File: src/rtl/fifo_ctrl.sv
// -----------------------------------------------------------------------------
// fifo_ctrl
//   Pointer/flag controller sitting directly upstream of a dual-port
//   DATA_WIDTH x 2**ADDR_WIDTH memory. Together with that memory it forms one
//   transaction-layer FIFO: push/pop requests become memory accesses, the
//   occupancy is tracked, status flags are derived and the memory's
//   registered read data is returned with a one-cycle valid strobe.
//
// Ports
//   clk           in   system clock, all state updates on the rising edge
//   reset_L       in   asynchronous active-low reset
//   push, pop     in   write / read requests
//   data_in       in   word to store
//   umbral_alto   in   almost-full threshold (entries)
//   umbral_bajo   in   almost-empty threshold (entries)
//   mem_data_out  in   registered read data from the memory
//   mem_wr_en     out  memory write enable (accepted push)
//   mem_rd_en     out  memory read enable (accepted pop)
//   mem_wr_add    out  memory write address (write pointer)
//   mem_rd_add    out  memory read address (read pointer)
//   mem_data_in   out  memory write data (pass-through of data_in)
//   data_out      out  popped word, held between pops
//   valid_out     out  data_out carries a newly popped word this cycle
//   count         out  occupancy 0..DEPTH
//   full, empty, almost_full, almost_empty  out  status flags
//   fifo_error    out  sticky overflow/underflow indicator
// -----------------------------------------------------------------------------
module fifo_ctrl #(
  parameter int DATA_WIDTH = 10,
  parameter int ADDR_WIDTH = 4
) (
  input  logic                  clk,
  input  logic                  reset_L,
  input  logic                  push,
  input  logic                  pop,
  input  logic [DATA_WIDTH-1:0] data_in,
  input  logic [ADDR_WIDTH:0]   umbral_alto,
  input  logic [ADDR_WIDTH:0]   umbral_bajo,
  input  logic [DATA_WIDTH-1:0] mem_data_out,
  output logic                  mem_wr_en,
  output logic                  mem_rd_en,
  output logic [ADDR_WIDTH-1:0] mem_wr_add,
  output logic [ADDR_WIDTH-1:0] mem_rd_add,
  output logic [DATA_WIDTH-1:0] mem_data_in,
  output logic [DATA_WIDTH-1:0] data_out,
  output logic                  valid_out,
  output logic [ADDR_WIDTH:0]   count,
  output logic                  full,
  output logic                  empty,
  output logic                  almost_full,
  output logic                  almost_empty,
  output logic                  fifo_error
);

  // DEPTH = 2**ADDR_WIDTH expressed at the width of the count register.
  localparam logic [ADDR_WIDTH:0]   DEPTH    = {1'b1, {ADDR_WIDTH{1'b0}}};
  localparam logic [ADDR_WIDTH-1:0] PTR_ONE  = {{(ADDR_WIDTH-1){1'b0}}, 1'b1};
  localparam logic [ADDR_WIDTH:0]   CNT_ONE  = {{ADDR_WIDTH{1'b0}}, 1'b1};

  logic [ADDR_WIDTH-1:0] wr_ptr_q, wr_ptr_d;
  logic [ADDR_WIDTH-1:0] rd_ptr_q, rd_ptr_d;
  logic [ADDR_WIDTH:0]   count_q,  count_d;
  logic                  error_q,  error_d;
  logic                  valid_q,  valid_d;
  logic [DATA_WIDTH-1:0] hold_q,   hold_d;

  logic full_s;
  logic empty_s;
  logic push_ok_s;
  logic pop_ok_s;

  // Status flags and request acceptance, all from registered occupancy.
  always_comb begin
    empty_s   = (count_q == {(ADDR_WIDTH+1){1'b0}});
    full_s    = (count_q == DEPTH);
    // Full FIFO rejects the push, empty FIFO rejects the pop: no
    // write-through and no bypass in either corner.
    push_ok_s = push & ~full_s;
    pop_ok_s  = pop  & ~empty_s;
  end

  // Next-state for pointers, occupancy, sticky error and read-data holding.
  always_comb begin
    wr_ptr_d = wr_ptr_q;
    rd_ptr_d = rd_ptr_q;
    count_d  = count_q;
    if (push_ok_s) begin
      wr_ptr_d = wr_ptr_q + PTR_ONE;   // wraps naturally at DEPTH-1
    end else begin
      wr_ptr_d = wr_ptr_q;
    end
    if (pop_ok_s) begin
      rd_ptr_d = rd_ptr_q + PTR_ONE;
    end else begin
      rd_ptr_d = rd_ptr_q;
    end
    case ({push_ok_s, pop_ok_s})
      2'b10:   count_d = count_q + CNT_ONE;
      2'b01:   count_d = count_q - CNT_ONE;
      default: count_d = count_q;      // idle, or push and pop together
    endcase
    // A rejected request only sets the sticky error; it never clears.
    error_d = error_q | (push & full_s) | (pop & empty_s);
    valid_d = pop_ok_s;
    // The memory presents fresh data during the valid cycle; capture it so
    // data_out keeps showing the last popped word afterwards.
    if (valid_q) begin
      hold_d = mem_data_out;
    end else begin
      hold_d = hold_q;
    end
  end

  // State registers with asynchronous active-low reset.
  always_ff @(posedge clk or negedge reset_L) begin
    if (!reset_L) begin
      wr_ptr_q <= {ADDR_WIDTH{1'b0}};
      rd_ptr_q <= {ADDR_WIDTH{1'b0}};
      count_q  <= {(ADDR_WIDTH+1){1'b0}};
      error_q  <= 1'b0;
      valid_q  <= 1'b0;
      hold_q   <= {DATA_WIDTH{1'b0}};
    end else begin
      wr_ptr_q <= wr_ptr_d;
      rd_ptr_q <= rd_ptr_d;
      count_q  <= count_d;
      error_q  <= error_d;
      valid_q  <= valid_d;
      hold_q   <= hold_d;
    end
  end

  // Memory interface: enables are gated by reset so nothing is written or
  // read while reset_L is held low, whatever push/pop do.
  assign mem_wr_en    = push_ok_s & reset_L;
  assign mem_rd_en    = pop_ok_s  & reset_L;
  assign mem_wr_add   = wr_ptr_q;
  assign mem_rd_add   = rd_ptr_q;
  assign mem_data_in  = data_in;

  // Read return path: one cycle after an accepted pop.
  assign valid_out    = valid_q;
  assign data_out     = valid_q ? mem_data_out : hold_q;

  assign count        = count_q;
  assign full         = full_s;
  assign empty        = empty_s;
  assign almost_full  = (count_q >= umbral_alto);
  assign almost_empty = (count_q <= umbral_bajo);
  assign fifo_error   = error_q;

endmodule

File: config.mk
export PLATFORM = ihp-sg13g2
export DESIGN_NAME = fifo_ctrl
export DESIGN_NICKNAME = d
export VERILOG_FILES = /design/src/rtl/fifo_ctrl.sv
export SDC_FILE = /design/constraint.sdc
export NUM_CORES = 1
export LEC_CHECK = 0
export BUFFER_PORTS_ARGS = -buffer_cell sg13g2_buf_2
export CORE_ASPECT_RATIO = 1.5
export CORE_UTILIZATION = 37
export CTS_CLUSTER_SIZE = 8
export DETAILED_ROUTE_END_ITERATION = 8
export PLACE_DENSITY = 0.81
export RECOVER_POWER = 50
export SYNTH_ARGS = -nofsm -noshare
export SYNTH_HDL_FRONTEND = slang
export SYNTH_SLANG_ARGS = --single-unit
File: constraint.sdc
create_clock -name clk -period 1.08 [get_ports clk]
set_input_delay 0 -clock clk [delete_from_list [all_inputs] [get_ports clk]]
set_output_delay 0 -clock clk [all_outputs]
set_load 0.05 [all_outputs]
==> results of run 1 <==
[metrics by stage]
step	cell area, sq um	TNS, ps
6_report	3170	0
2_1_floorplan	2480	-561
3_3_place_gp	2910	0
4_1_cts	3010	0
5_1_grt	3170	-158
3_5_place_dp	2910	0
[layout by cell type (no fill, tap or decap), types with 4 or more instances in the layout]
master,Yosys,final
nand4_1,12,12
buf_4,0,10
xnor2_1,8,8
buf_1,13,29
nand2_1,9,9
inv_1,8,11
nand3_1,5,5
buf_2,1,48
dfrbpq_1,25,20
nor2b_1,6,6
nand2b_1,6,6
o21ai_1,5,5
mux2_1,14,14
and2_1,5,4
dfrbpq_2,0,5
[final cells by class]
class                      count  share of cell area (%)
sequential                    25                    38.9
multi-input combinational     88                    32.7
timing repair buffer          84                    24.2
clock buffer                   5                    2.29
inverter                       8                    1.37
clock inverter                 3                   0.515
[state kept, by name (all words and copies together), names as in the netlist]
name	cells
count	5
mem_wr_add	4
hold_q	10
valid_out	1
fifo_error	1
mem_rd_add	4
[how the worst min path moves through the flow]
stage / from / end / slack [ps] / depth (start not counted)
2_1_floorplan: reset_L / fifo_error$_DFF_PN0_ / 100 / 0
6_report: data_in[9] / mem_data_in[9] / 0.04 / 0
3_5_place_dp: data_in[1] / mem_data_in[1] / 0.2 / 0
4_1_cts: data_in[1] / mem_data_in[1] / 0.2 / 0
5_1_grt: data_in[8] / mem_data_in[8] / 0.3 / 0
3_3_place_gp: data_in[1] / mem_data_in[1] / 0.2 / 0
[where the power goes]
part           total [W]  internal, W  switching, W
clock           0.000371     0.000179      0.000192
combinational    0.00197     0.000770       0.00120
sequential       0.00200      0.00177      0.000229
total            0.00434      0.00272       0.00162
[logic make-up after synthesis]
logic type,count (synthesis)
simple gates,52
buf+inv,24
flops,25
xor+xnor,10
mux,15
compound gates,11
[worst max-delay path, cell delays in order (launching register included)]
cell and delay, ps:
dfrbpq_2 210, buf_8 80, nand2b_1 90, a21oi_1 110
nand4_1 140, nand4_1 60, buf_4 130
[repair_timing]
item | in CTS | in global routing
gates cloned | 0 | 0
setup buffers | 0 | 16
setup endpoints to repair | 3 | 4
endpoints found under the hold margin | 0 | 0
pin swaps | 0 | 9
gates resized for setup | 4 | 9
[routing by layer]
metal   up-vias  share of wire, %  routed length, um  track usage (%)
Metal1      628                 -                  -                -
Metal2      531                53               2610             13.1
Metal3       10                46               2250             7.59
Metal4        0              0.61                 30           0.0734
Metal5        -                 0                  0                0
==> results.tsv, run 1 <==
metric	value	unit
holdBufCountCts	0	
total_power	0.00434	W
dpl.cell_count	189	
setup_violations	0	
syn_avg_cell_area	17.9	sq um
r2r_start	count[1]$_DFFE_PN0P_	
period_needed	1030	ps
synth_xor_area_share	5.93	%
clock-sinks	25	
finalCritPeriodShare	95.4	%
synth_cells	137	
numPortBuffers	54	
clk_path_buf_depth	2	
io-pin-count	75	
htreeDepth	2	
gp_congestion	0.531	
max_slew_margin	91.0	%
num_tap_cells	0	
start_kind	flop	
synth_common_cells	dfrbpq_1 (25), mux2_1 (14), buf_1 (13)	
drc_errors	0	
antenna_left	0	
crit_path_max_fanout	4	
root_buffer	buf_4	
finClkSkew	4.56	ps
r2r.worst_path.cells	6	
dominantRegCellSynth	dfrbpq_1	
antenna_cells	0	
cp-startpoint	count[2]$_DFFE_PN0P_	
antenna_found_initial	0	
start_util	39.4	%
yosysSeqAreaShare	50.1	%
cts_buffers	5	
syn_area	2450	sq um
rows	25	
powerDensity	1370	nW/um^2
finalNonFillerCells	213	
area_growth	29.5	%
ys_ff_latch	25	
die_h	135	um
yosys.area_share.simple	20.1	%
pre_cts_ws	104	ps
min_path_type	in2out	
clock_latency	190	ps
finalHoldViolCount	0	
regArea	1230	sq um
crit_arrival	1030	ps
vias	1169	
track_usage	4.98	%
synth_comb_area_leader	simple AND/OR/NAND/NOR gates	
endpoint_kind	output pin	
leakagePower	209	nW
drt_iter0_drc	18	
cap_violations	0	
synth_fp_nets	171	
die_w	101	um
status	completed	
grt_pass1_vias	1118	
core	6210	sq um
post_drt_wl_per_cell	23.0	um
wirelength	4890	um
synth_top_area_cell	dfrbpq_1	
drv_fanout	0	
drive_gt1_share	33.3	%
critPathCapture	almost_empty	
ys_types	25	
synthMuxAreaShare	11.2	%
synth.most_common_cell	dfrbpq_1	
fin_ws	49.6	ps
synth_compound_area_share	4.75	%
grt_pass1_wl	7440	um
clkTransAtPathRegs	50	ps
crit_type	reg2out	
rsz0062_at_grt	true	
num-fill-cells	363	
cts_tree	built	
rr_endpoint	count[0]$_DFFE_PN0P_	
ir_drop	10.7	mV
die-area	13600	sq um
synth_top_area_share	50.1	%
dp_hpwl	4020	um
viasPerCell	5.49	
final_util	51.0	%
multi_input_area	1040	sq um
grt_overflow_total	0	
whs	0.0430	ps
cp.required	1080	ps
yosysWarnings	1	
grt_max_degree	9	
yosys-top-cells-area	dfrbpq_1 (50%), mux2_1 (10%), nand4_1 (5.3%)	
slew_viol_final	0	
rrSetupSlack	60	ps
drt_pass1_iterations	4	
nets	246	
fmax	0.970	GHz
tightest_slew	226	ps
No activity file was read; power rests on OpenSTA's default activity.
==> inputs of run 2 (changes only) <==
CORE_MARGIN = 24   (was unset)
==> run 2 against run 1 <==
- the flow now finishes with violations (setup timing)
- die area up 24%
- sequential power down 3%
- hold slack about the same
- register-to-register slack better by 30 ps
- clock power up 2%
==> results.tsv, run 2 (synthesis gave the netlist of run 1 again) <==
metric	value	unit	change
status	finished with violations		
finClkSkew	4.50	ps	-0.0604 ps
num-fill-cells	371		+2.2%
powerDensity	1370	nW/um^2	+0.17%
die-area	16900	sq um	+24%
cp_num_buf_inv	3		+1
min_path_type	in2out		
start_util	39.1	%	-0.29 points
cpMaxStageDelayCell	dfrbpq_2		
drv_fanout	0		unchanged
cp_top_family	simple AND/OR/NAND/NOR gates		
max_slew_margin	90.7	%	-0.25 points
rsz0062_at_grt	true		
layout_commonest_cell	buf_2		
path_cells	buf_8 > buf_8 > nand2b_1 > nand4_1 > nand4_1 > nand4_1 > buf_4		
pre_cts_ws	107	ps	+2.31 ps
tightest_slew	232	ps	+6.25 ps
viasPerCell	5.31		-3.3%
final_cell_mix	buf_2 (46), buf_1 (28), dfrbpq_1 (20)		
final.setup.tns	-0.702	ps	-0.702 ps
io-pin-count	75		unchanged
finalCritPeriodShare	100	%	+4.7 points
largest_register_ffs	10		unchanged
finalHoldViolCount	0		unchanged
power.share.sequential	43.9	%	-2.2 points
switching_share	37.2	%	-0.16 points
p_int	0.00278	W	+2.1%
failed_checks	setup timing		
crit_arrival	1080	ps	+50 ps
crit_type	reg2out		
num_tap_cells	0		unchanged
regArea	1230	sq um	unchanged
drc_errors	0		unchanged
rows	25		unchanged
endpoint_kind	output pin		
clock_latency	200	ps	about the same
die_w	114	um	+13%
drt_pass1_iterations	4		unchanged
cp.required	1080	ps	about the same
grt_pass1_vias	1156		+3.4%
gp_congestion	0.508		-4.3%
period_needed	1080	ps	+50.3 ps
cp_slowest_stage_delay	210	ps	about the same
largest-register	hold_q		
nets	247		+0.41%
fmax	0.925	GHz	-4.7%
slew_viol_final	0		unchanged
clkTransAtPathRegs	50	ps	about the same
cts_buffers	5		unchanged
clockPowerShare	8.6	%	about the same
ir_drop	6.73	mV	-37%
clk_path_buf_depth	2		unchanged
cp_common_cell	nand4_1		
cts_tree	built		
dp_hpwl	4320	um	+7.6%
post_drt_wl_per_cell	25.1	um	+9.1%
start_kind	flop		
grt_max_degree	9		unchanged
vias	1136		-2.8%
p_comb_share	47.5	%	+2.1 points
area_growth	31.7	%	
htreeDepth	2		unchanged
grt_overflow_total	0		unchanged
root_buffer	buf_4		
die_h	148	um	+9.7%
drt_iter0_drc	69		+51
grt_pass1_wl	7970	um	+7.2%
track_usage	4.37	%	-0.60 points
core	6260	sq um	+0.73%
antenna_found_initial	0		unchanged
fin_ws	-0.702	ps	-50.3 ps
cap_violations	0		unchanged
leakagePower	209	nW	-0.29%
numPortBuffers	54		unchanged
wirelength	5360	um	+9.6%
setup_violations	1		+1
crit_path_max_fanout	7		+3
switching_power	0.00164	W	+1.4%
multi_input_area	1040	sq um	unchanged
clock-sinks	25		unchanged
antenna_left	0		unchanged
drive_gt1_share	33.6	%	+0.31 points
antenna_cells	0		unchanged
## run 2: worst reg2reg max path, stage delays in order, from the launching register on
cell and delay, ps:
dfrbpq_2 190, nor4_2 130, buf_2 110, buf_2 90
mux2_2 180, o21ai_1 60, xnor2_1 110
## run 2: cell type report
cell class / count / share of cell area [%]
clock inverter: 3 / 0.507
clock buffer: 5 / 2.25
inverter: 8 / 1.35
sequential: 25 / 38.3
multi-input combinational: 88 / 32.2
timing repair buffer: 85 / 25.4
## run 2: timing repair
item / 4_1_cts / 5_1_grt
setup buffers: 3 / 9
hold buffers: 0 / 1
setup endpoints to repair: 3 / 5
gates resized for setup: 6 / 10
endpoints found under the hold margin: 0 / 1
pin swaps: 2 / 6
## run 2: path summary, 6_finish.rpt
check	start	to	slack, ps	cells after the start
setup / recovery	count[1]$_DFFE_PN0P_	almost_empty	-0.7	7
hold / removal	data_in[7]	mem_data_in[7]	0.04	0
setup reg to reg	count[2]$_DFFE_PN0P_	count[0]$_DFFE_PN0P_	90	6
hold reg to reg	fifo_error$_DFF_PN0_	fifo_error$_DFF_PN0_	290	1
max in group asynchronous	reset_L	mem_rd_add[1]$_DFFE_PN0P_	740	2
min in group asynchronous	reset_L	hold_q[8]$_DFF_PN0_	70	1
## run 2: per-stage QoR
stage | std cells | power (W) | hold slack [ps] | utilization (%) | area, sq um
floorplan | 137 | 0.00341 | 97.0 | - | 2480
global placement | 193 | 0.00385 | 0.199 | 47.0 | 2940
detailed placement | 193 | 0.00388 | 0.199 | 47.0 | 2940
CTS | 204 | 0.00434 | 0.199 | 49.4 | 3090
global route | 214 | 0.00465 | 0.319 | 51.4 | 3220
finish | 214 | 0.00442 | 0.0436 | 51.4 | 3220
## run 2: power by group through the flow
stage	Combinational (W)	Clock (W)	Sequential [W]
4_1_cts	0.00202	0.000383	0.00194
3_5_place_dp	0.00193	0	0.00195
5_1_grt	0.00226	0.000421	0.00198
3_3_place_gp	0.00191	0	0.00194
6_report	0.00210	0.000380	0.00194
2_1_floorplan	0.00106	0	0.00235
## run 2: per-layer routing
metal	global-route usage (%)	up-vias	wire, um
Metal1	-	632	-
Metal2	11.1	489	2870
Metal3	6.83	15	2440
Metal4	0	0	50
Metal5	0	-	0
==> inputs of run 3 (changes only) <==
CORE_MARGIN = 18   (was 24)
CTS_BUF_LIST = sg13g2_buf_8 sg13g2_buf_16   (was unset)
==> run 3 against run 2 <==
- the run now ends clean
- utilization is 4.2 points lower
- die area is 18% lower
- count of clock-buffer cells in the layout stayed put
- register-to-register slack better by 20 ps
- hold slack hardly changed
- first-iteration DRC count is 25% higher
- fmax is 7.0% higher
- clock skew is 2.0 ps lower
- final cell count is 7.9% lower
- worst setup slack better by 70 ps
- critical path type unchanged
==> results.tsv, run 3 (synthesis gave the netlist of run 1 again) <==
metric	value	unit	change
endpoint_kind	output pin		
clock-sinks	25		unchanged
largest_register_ffs	10		unchanged
vias	1089		-4.1%
crit_type	reg2out		
cts_tree	built		
cp-startpoint	count[3]$_DFFE_PN0P_		
rows	26		+4.0%
die_w	102	um	-10%
layout_commonest_cell	buf_2		
finalNonFillerCells	197		-7.9%
final_util	47.2	%	-4.2 points
holdBufCountCts	0		unchanged
powerDensity	1440	nW/um^2	+4.9%
wirelength	5040	um	-6.0%
r2r_start	count[3]$_DFFE_PN0P_		
rrSetupSlack	110	ps	+20 ps
design_area	3050	sq um	-5.2%
finalHoldViolCount	0		unchanged
critPathCapture	mem_wr_en		
finClkSkew	2.49	ps	-2.01 ps
crit_path_max_fanout	8		+1
pre_cts_ws	79.2	ps	-27.4 ps
regArea	1230	sq um	unchanged
dp_hpwl	4200	um	-2.8%
min_path_type	in2out		
nets	230		-6.9%
viasPerCell	5.53		+4.1%
core	6460	sq um	+3.2%
die_h	136	um	-8.1%
htreeDepth	2		unchanged
setup_violations	0		-1
rr_endpoint	count[1]$_DFFE_PN0P_		
slew_viol_final	0		unchanged
largest-register	hold_q		
drive_gt1_share	33.5	%	-0.14 points
antenna_left	0		unchanged
start_kind	flop		
grt_max_degree	9		unchanged
max_slew_margin	90.5	%	-0.26 points
track_usage	5.28	%	+0.91 points
r2r.worst_path.cells	5		-1
numPortBuffers	54		unchanged
drc_errors	0		unchanged
status	completed		
clkTransAtPathRegs	30	ps	-20 ps
clk_path_buf_depth	2		unchanged
crit_arrival	1010	ps	-70 ps
period_needed	1010	ps	-70.4 ps
dpl.cell_count	187		-3.1%
post_drt_wl_per_cell	25.6	um	+2.1%
fin_ws	69.7	ps	+70.4 ps
drv_fanout	0		unchanged
multi_input_area	1040	sq um	unchanged
finalCritPeriodShare	93.5	%	-6.5 points
antenna_found_initial	0		unchanged
gp_congestion	0.523		+2.9%
dpl-instance-area	2890	sq um	-1.6%
fmax	0.990	GHz	+7.0%
total_power	0.00439	W	-0.58%
grt_pass1_wl	7660	um	-3.9%
leakagePower	231	nW	+11%
drt_pass1_iterations	4		unchanged
num-fill-cells	390		+5.1%
drt_iter0_drc	86		+25%
start_util	37.8	%	-1.2 points
num_tap_cells	0		unchanged
ir_drop	14.8	mV	+120%
cts_buffers	5		unchanged
area_growth	24.9	%	
root_buffer	buf_8		
rsz0062_at_grt	false		
io-pin-count	75		unchanged
cap_violations	0		unchanged
grt_pass1_vias	1140		-1.4%
tightest_slew	239	ps	+6.46 ps
antenna_cells	0		unchanged
clock_latency	140	ps	-60 ps
die-area	13900	sq um	-18%
cp.required	1080	ps	about the same
grt_overflow_total	0		unchanged
final_cell_mix	buf_2 (46), dfrbpq_1 (20), buf_1 (18)		
## run 3: changes by cell type in the layout (fill, tap and decap cells not counted)
| cell | change |
|---|---|
| buf_1 | -10 |
| buf_4 | -7 |
| buf_8 | +1 |
| dlygate4sd3_1 | -1 |
## run 3: power by group
part / internal, W / switching (W) / total, W
Clock: 0.000350 / 0.000223 / 0.000573
Combinational: 0.000654 / 0.00119 / 0.00184
Sequential: 0.00177 / 0.000203 / 0.00198
Total: 0.00278 / 0.00161 / 0.00439
## run 3: area by class of cell
type / instances / area share (%)
sequential: 25 / 40.4
inverter: 8 / 1.43
clock buffer: 5 / 3.86
timing repair buffer: 68 / 19.8
clock inverter: 3 / 0.535
multi-input combinational: 88 / 33.9
## run 3: per-stage QoR
step / hold slack [ps] / setup TNS, ps
after CTS: 0.199 / 0
after floorplan: 97.0 / -561
after global routing: 0.319 / 0
after global placement: 0.199 / 0
final: 0.0383 / 0
after detailed placement: 0.199 / 0
## run 3: worst min path at each step
stage | startpoint | to | depth (start not counted)
2_1_floorplan | reset_L | fifo_error$_DFF_PN0_ | 0
3_3_place_gp | data_in[0] | mem_data_in[0] | 0
3_5_place_dp | data_in[0] | mem_data_in[0] | 0
4_1_cts | data_in[0] | mem_data_in[0] | 0
5_1_grt | data_in[3] | mem_data_in[3] | 0
6_report | data_in[6] | mem_data_in[6] | 0
## run 3: critical path, stage by stage, from the launching register on
cell and delay [ps]:
dfrbpq_2 230, nor4_2 150, buf_1 140, a21oi_2 110, and2_1 100, buf_2 130
## run 3: per-layer routing
metal / GRT usage, % / vias up / wire [um]
Metal1: - / 598 / -
Metal2: 13.9 / 480 / 2750
Metal3: 8.06 / 11 / 2250
Metal4: 0.0366 / 0 / 34
Metal5: 0 / - / 0
## run 3: what timing repair did
action,in CTS,in global routing
setup buffers,0,2
gates resized for setup,1,7
pin swaps,0,1
setup endpoints to repair,1,3
